## config.mk

```make
export PLATFORM = ihp-sg13g2
export DESIGN_NAME = v_upd_tx
export DESIGN_NICKNAME = d
export VERILOG_FILES = /design/src/rtl/v_upd_tx.sv
export SDC_FILE = /design/constraint.sdc
export NUM_CORES = 1
export LEC_CHECK = 0
export ABC_AREA = 1
export BUFFER_PORTS_ARGS = -buffer_cell sg13g2_buf_2
export CORE_AREA = 20 20 341 424
export DETAILED_ROUTE_END_ITERATION = 6
export DIE_AREA = 0 0 361 444
export PLACE_DENSITY_LB_ADDON = 0.15
export RECOVER_POWER = 25
export SYNTH_ARGS = -nofsm -noshare
export SYNTH_HDL_FRONTEND = slang
export SYNTH_HIERARCHICAL = 1
export SYNTH_SLANG_ARGS = --single-unit
```

## constraint.sdc

```tcl
create_clock -name clk -period 5.7 [get_ports clk]
set_clock_uncertainty 0.15 [all_clocks]
set_input_delay 0.57 -clock clk [delete_from_list [all_inputs] [get_ports clk]]
set_output_delay 0.57 -clock clk [all_outputs]
set_load 0.05 [all_outputs]
```

## src/rtl/v_upd_tx.sv

```systemverilog
// List update bus transmitter: in-order FIFO plus same-product issue spacing.
// Latency: 2 cycles push-to-issue when idle. Backpressure: o_cmd_rdy low only when FIFO full or in reset.

// Generic synchronous FIFO; head is combinational from storage, occupancy registered.
// Latency: entry visible at head the cycle after its write. Backpressure: caller must not push when full.
module v_upd_fifo #(
    parameter int W     = 8,
    parameter int DEPTH = 8
) (
    input  logic                     clk,
    input  logic                     rst,
    input  logic                     push,
    input  logic [W-1:0]             push_dat,
    input  logic                     pop,
    output logic [W-1:0]             head_dat,
    output logic [$clog2(DEPTH):0]   level_r
);
    localparam int AW = $clog2(DEPTH);

    logic [W-1:0]  mem [DEPTH];
    logic [AW-1:0] wr_ptr;
    logic [AW-1:0] rd_ptr;

    always_ff @(posedge clk) begin
        if (push) begin
            mem[wr_ptr] <= push_dat;
        end
    end

    always_ff @(posedge clk) begin
        if (!rst) begin
            wr_ptr  <= '0;
            rd_ptr  <= '0;
            level_r <= '0;
        end else begin
            if (push) begin
                wr_ptr <= wr_ptr + 1'b1;
            end
            if (pop) begin
                rd_ptr <= rd_ptr + 1'b1;
            end
            case ({push, pop})
                2'b10:   level_r <= level_r + 1'b1;
                2'b01:   level_r <= level_r - 1'b1;
                default: level_r <= level_r;
            endcase
        end
    end

    assign head_dat = mem[rd_ptr];
endmodule

module v_upd_tx #(
    parameter int ID_W   = 8,
    parameter int CMD_W  = 2,
    parameter int KEY_W  = 16,
    parameter int SIZE_W = 16,
    parameter int DEPTH  = 8,
    parameter int GAP    = 4
) (
    input  logic                      clk,
    input  logic                      rst,
    input  logic                      i_cmd_vld,
    output logic                      o_cmd_rdy,
    input  logic [ID_W-1:0]           i_cmd_prod_id,
    input  logic [CMD_W-1:0]          i_cmd_cmd,
    input  logic [KEY_W-1:0]          i_cmd_key,
    input  logic [SIZE_W-1:0]         i_cmd_size,
    input  logic                      i_busy,
    output logic                      o_upd_vld_r,
    output logic [ID_W-1:0]           o_upd_prod_id_r,
    output logic [CMD_W-1:0]          o_upd_cmd_r,
    output logic [KEY_W-1:0]          o_upd_key_r,
    output logic [SIZE_W-1:0]         o_upd_size_r,
    output logic [$clog2(DEPTH):0]    o_level_r,
    output logic [15:0]               o_stall_cnt_r
);
    localparam int LW = $clog2(DEPTH) + 1;

    typedef struct packed {
        logic [ID_W-1:0]   prod_id;
        logic [CMD_W-1:0]  cmd;
        logic [KEY_W-1:0]  key;
        logic [SIZE_W-1:0] size;
    } upd_t;

    upd_t cmd_dat;
    upd_t head_dat;
    logic push;
    logic pop;
    logic nonempty;
    logic hazard;

    assign cmd_dat   = '{prod_id: i_cmd_prod_id, cmd: i_cmd_cmd, key: i_cmd_key, size: i_cmd_size};
    assign o_cmd_rdy = rst && (o_level_r != LW'(DEPTH));
    assign push      = i_cmd_vld && o_cmd_rdy;
    assign nonempty  = (o_level_r != '0);
    assign pop       = nonempty && !i_busy && !hazard;

    v_upd_fifo #(
        .W     ($bits(upd_t)),
        .DEPTH (DEPTH)
    ) u_fifo (
        .clk      (clk),
        .rst      (rst),
        .push     (push),
        .push_dat (cmd_dat),
        .pop      (pop),
        .head_dat (head_dat),
        .level_r  (o_level_r)
    );

    // Entry 0 mirrors the bus currently driven; older issues age toward GAP-1.
    if (GAP > 0) begin : g_hist
        logic [GAP-1:0]  hist_vld;
        logic [ID_W-1:0] hist_id [GAP];
        logic            hit;

        always_ff @(posedge clk) begin
            if (!rst) begin
                hist_vld <= '0;
                for (int i = 0; i < GAP; i++) begin
                    hist_id[i] <= '0;
                end
            end else begin
                for (int i = GAP - 1; i > 0; i--) begin
                    hist_vld[i] <= hist_vld[i-1];
                    hist_id[i]  <= hist_id[i-1];
                end
                hist_vld[0] <= pop;
                hist_id[0]  <= head_dat.prod_id;
            end
        end

        always_comb begin
            hit = 1'b0;
            for (int i = 0; i < GAP; i++) begin
                if (hist_vld[i] && (hist_id[i] == head_dat.prod_id)) begin
                    hit = 1'b1;
                end
            end
        end

        assign hazard = nonempty && hit;
    end else begin : g_no_hist
        assign hazard = 1'b0;
    end

    always_ff @(posedge clk) begin
        if (!rst) begin
            o_upd_vld_r     <= 1'b0;
            o_upd_prod_id_r <= '0;
            o_upd_cmd_r     <= '0;
            o_upd_key_r     <= '0;
            o_upd_size_r    <= '0;
        end else begin
            o_upd_vld_r <= pop;
            if (pop) begin
                o_upd_prod_id_r <= head_dat.prod_id;
                o_upd_cmd_r     <= head_dat.cmd;
                o_upd_key_r     <= head_dat.key;
                o_upd_size_r    <= head_dat.size;
            end
        end
    end

    // Busy cycles are not hazard stalls; only cycles lost to spacing count.
    always_ff @(posedge clk) begin
        if (!rst) begin
            o_stall_cnt_r <= '0;
        end else if (nonempty && !i_busy && hazard && (o_stall_cnt_r != 16'hFFFF)) begin
            o_stall_cnt_r <= o_stall_cnt_r + 16'd1;
        end
    end
endmodule
```

# After elaboration in Yosys (flattened, before gate mapping)
# Memory sizes are Yosys's and may differ from the RTL's. A register that Yosys moved wholly into a read port is not among the register bits.
# Index checks and enable logic that the tools add are counted.
op_classes:
  add_sub_neg: 5
  n_eq_ne: 8
  mux: 15
  bitwise: 4
  n_reduce_logical: 15
ops:
  columns: ["operator", "n"]
  rows:
  - ["$eq 8x8->1", 4]
  - ["$mux 8", 4]
  - ["$add 16x1->16 const B", 1]
  - ["$ne 16x16->1 const B", 1]
  - ["$logic_and 1x1->1", 11]
  - ["$mux 1", 8]
  - ["$pmux 4 s2", 1]
  - ["$add 3x1->3 const B", 2]
  - ["$mux 3", 2]
  - ["$add 4x1->4 const B", 1]
  - ["$ne 4x4->1 const B", 1]
  - ["$or 1x1->1", 4]
  - ["$reduce_bool 4->1", 1]
  - ["$sub 4x1->4 const B", 1]
  - ["$eq 2x1->1 const B", 1]
  - ["$eq 2x2->1 const B", 1]
  - ["$logic_not 1->1", 2]
  - ["$reduce_bool 2->1", 1]
word_totals:
  register_bits: 73
  ramBits: 368
  inputBits: 46
  output_inout_bits: 64
  word_cells: 59
  mem_count: 2
mem_list:
  columns: ["name", "words", "width", "read_ports", "rd_ports_with_merged_regs", "write_ports", "line_no", "source"]
  rows:
  - ["u_fifo.mem", 8, 42, 1, 1, 1, "20", "logic [W-1:0] mem [DEPTH];"]
  - ["g_hist.hist_id", 4, 8, 4, 0, 4, "116", "logic [ID_W-1:0] hist_id [GAP];"]

# Logic depth before layout (Yosys ltp)
logic_depth:
  depth_word: 11
  ltp_mapped: 27
  mapped_depth_nobuf: 22

# Hierarchy
# Netlist, hierarchy kept.
by_module_without_submodules:
  columns: ["module", "instances", "cells_per_inst", "area_each_um2", "seq_area_each_um2"]
  rows:
  - ["v_upd_fifo", 1, 1813, 30422.0, 17097.1]
  - ["v_upd_tx", 1, 485, 7867.2, 4604.9]

# Worst setup path after synthesis
# OpenSTA, ideal clock, no wires.
synth_path:
  kind: "register to register"
  start: "reg with a tool-made name"
  end: "reg u_fifo.level_r[3]"
  setup_time_ns: 0.118
  t_arrival_ns: 2.140
  t_required_ns: 5.432
  slack_ns: 3.292
  path_stages_with_launch: 27
  n_path_buf: 7
  period_less_slack_ns: 2.408
  path_cell_list: "dfrbpq_1 > buf_8 > inv_2 > buf_8 > buf_16 > buf_8 > o21ai_1 > o21ai_1 > mux2_1 > buf_1 > xor2_1 > nor4_1 > nand3_1 > o21ai_1 > nor2_1 > nand2_1 > inv_1 > buf_1 > buf_8 > nand2_2 > nand2_1 > a21oi_2 > nor2b_1 > nor2b_1 > nand2_1 > nand2_1 > nor2b_1"
synth_rtl:
  columns: ["item", "line_no", "source"]
  rows:
  - ["end signal, assigned", "43", "2'b10: level_r <= level_r + 1'b1;"]
  - ["end signal, assigned", "44", "2'b01: level_r <= level_r - 1'b1;"]
  - ["end signal, assigned", "45", "default: level_r <= level_r;"]
  - ["end, declared", "16", "output logic [$clog2(DEPTH):0] level_r"]

==> results.py <==
metrics = {
    "outcome": {
        "status": "completed",
    },
    "setup_path": {
        "required_ps": 5710,
        "worstPathArrival_ps": 3370,
        "slowest_delay_ps": 270,
        "start_kind": "flop",
        "crit_top_cell": "buf_1",
        "slowest_stage": "buf_1",
        "critical_path_class": "reg -> reg",
        "end_kind": "flop",
        "crit_path_max_fanout": 8,
        "path_cells": "inv_1 -> buf_1 -> buf_1 -> buf_1 -> buf_1 -> a21oi_1 -> o21ai_1 -> o21ai_1 -> mux2_1 -> inv_1 -> o21ai_1 -> nor4_1 -> nand3_1 -> o21ai_1 -> nor2_1 -> nand2_1 -> buf_1 -> buf_1 -> buf_1 -> buf_1 -> o21ai_1 -> a21oi_1",
    },
    "final_layout": {
        "fin_nets": 3016,
        "layout_commonest_cell": "o21ai_1",
        "drive_above_1_share": 0.0424,
        "final_cell_mix": "o21ai_1, dfrbpq_1, tiehi",
        "diodes": 0,
        "area_growth_syn_to_layout_pct": 16.2,
    },
    "timing": {
        "fin_crit_sh": 0.590,
        "tns_ps": 0,
        "fin_crit_ps": 3360,
        "setup_slack_ps": 2340,
        "fmax_mhz": 298,
        "tightest_slew_ps": 428,
        "drv_slew": 0,
        "slew-limit-headroom": 0.829,
        "setup_viol": 0,
        "rsz0062_at_grt": "no",
        "hold_violations": 0,
        "drv_fanout": 0,
    },
    "place": {
        "gp_congestion": 0.516,
        "io_buffers": 109,
        "pre_cts_slack_ps": 2390,
        "place_hpwl_mm": 56.3,
    },
    "grt": {
        "grt_pass1_wl_mm": 114,
        "antenna_found_initial": 0,
        "grt_start_max_net_pins": 9,
        "grtUsageTotal": 0.0599,
        "grt_pass1_vias": 16900,
        "grt_overflow": 0,
    },
    "power_and_ir_drop": {
        "power.density_nw_per_um2": 207,
        "pwr-share-seq": 0.554,
        "combPwrFrac": 0.163,
        "p_int_uw": 7110,
        "p_sw_uw": 2100,
        "p_leak_uw": 5.41,
        "switching_share": 0.228,
        "ir_drop_uv": 4340,
        "clkPwrFrac": 0.283,
    },
    "synth": {
        "synth_top_area_share": 0.567,
        "seq_area_frac_synth": 0.567,
        "netlist_instances": 2298,
        "ys_ff_latch": 443,
        "yosys_warnings": 4,
        "synth_area_leaders": "dfrbpq_1, o21ai_1, nand2_1",
        "yosysUniqueCellTypes": 30,
        "yosysTopAreaCell": "dfrbpq_1",
        "syn_avg_cell_area_um2": 16.7,
        "syn_area_um2": 38300,
    },
    "floorplan": {
        "row_count": 106,
        "taps": 0,
        "die_w_um": 361,
        "dieArea_um2": 160000,
        "chipHeight_um": 444,
        "core_um2": 128000,
        "start_util": 0.298,
        "io_pins": 110,
    },
    "drt": {
        "wl_metal4_um": 783,
        "ant_nets": 0,
        "dr.pass1.iters": 4,
        "metal2_length_mm": 39.4,
        "num_vias": 16200,
        "wl_metal3_mm": 33.6,
        "via_per_inst": 5.46,
        "wl_mm": 73.8,
        "drt_iter0_markers": 639,
        "drc_errors": 0,
        "wl_per_cell_um": 24.9,
    },
    "run": {
        "cap_viol_max_count": 0,
    },
    "clock_network": {
        "cts.sinks": 443,
        "cts_hold_buffers": 0,
        "clock-root-buffer": "buf_16",
        "numCtsBuffers": 65,
        "clockBufferDepth": 3,
        "htreeDepth": 3,
        "cts_tree": "done",
        "post_cts_resized": 0,
        "cts.clk_slew.worst_paths_ps": 30,
        "clock_latency_ps": 300,
        "postCtsSetupRepairBufs": 0,
    },
    "hold_path": {
        "hold_class": "reg -> reg",
    },
}
-- worst paths after layout --
kind / from / end / slack [ps] / cells past startpoint
worst max-delay path: flop / o_upd_key_r[2]$_SDFFE_PN0P_ / 2340 / 22
worst min-delay path: g_hist.hist_id[1][2]$_SDFF_PN0_ / g_hist.hist_id[2][2]$_SDFF_PN0_ / 120 / 2
worst max register to register: flop / o_upd_key_r[2]$_SDFFE_PN0P_ / 2340 / 22
worst min register to register: g_hist.hist_id[1][2]$_SDFF_PN0_ / g_hist.hist_id[2][2]$_SDFF_PN0_ / 120 / 2
-- layer usage --
layer | vias up | global-route usage | share of wire
Metal5 | - | 0 | 0.000095
Metal4 | 2 | 0 | 0.011
Metal1 | 8802 | - | -
Metal3 | 124 | 0.0985 | 0.45
Metal2 | 7278 | 0.146 | 0.53
-- power by group through the flow --
| stage | sequential, uW | clock (uW) | combinational (uW) |
|---|---|---|---|
| floorplan | 5290 | 0 | 944 |
| global placement | 5150 | 0 | 1530 |
| detailed placement | 5160 | 0 | 1550 |
| CTS | 5120 | 2650 | 1560 |
| global route | 5160 | 2770 | 1700 |
| finish | 5110 | 2600 | 1500 |
-- cell usage after synthesis, drive strengths merged --
cell type and instances:
xor2 17, a21oi 191, dfrbpq 443, buf 162
nor3 15, a221oi 3, nand4 5, and2 1
nand3 16, nand2 373, xnor2 10, nand2b 3
nor4 4, mux2 42, nor2b 15, tiehi 2
inv 237, o21ai 601, nor2 158
-- kinds of logic after synthesis --
logic type	synth area share
AOI/OAI and AO/OA	0.189
and+or+nand+nor	0.117
muxes	0.0199
xor gates and xnor gates	0.0102
buffers and inverters	0.0962
DFF	0.567
other	0.000379
-- layout make-up --
type	count	area (um^2)
clock buffer	66	2990
fill	8461	84000
inverter	237	1290
multi-input combinational	1454	12900
sequential	443	21700
tie	443	3220
timing repair buffer	326	2450
-- stage by stage --
stage          cells  utilization  power (uW)  instance area, um^2  hold WS (ps)
5_1_grt         2969        0.346        9630                44500           135
2_1_floorplan   2739            -        6240                41500           101
3_3_place_gp    2903        0.324        6680                41700           113
3_5_place_dp    2903        0.324        6710                41700           113
4_1_cts         2969        0.348        9330                44700           121
6_report        2969        0.346        9220                44500           119
-- registers in the layout, indices dropped and copies added, names as in the netlist, named ones only --
signal           flops
o_upd_cmd_r          2
g_hist.hist_vld      4
u_fifo/mem         336
u_fifo/level_r       4
o_stall_cnt_r       16
u_fifo/wr_ptr        3
o_upd_key_r         16
g_hist.hist_id      32
o_upd_prod_id_r      8
u_fifo/rd_ptr        3
o_upd_size_r        16
-- critical path, delay by kind of cell (launching register included) --
kind            cells  cell delay [ps]
mux                 1              190
buf+inv            10             1850
flops               1              170
compound gates      7              510
simple gates        4              370
Power figures use the tool's default switching activity.
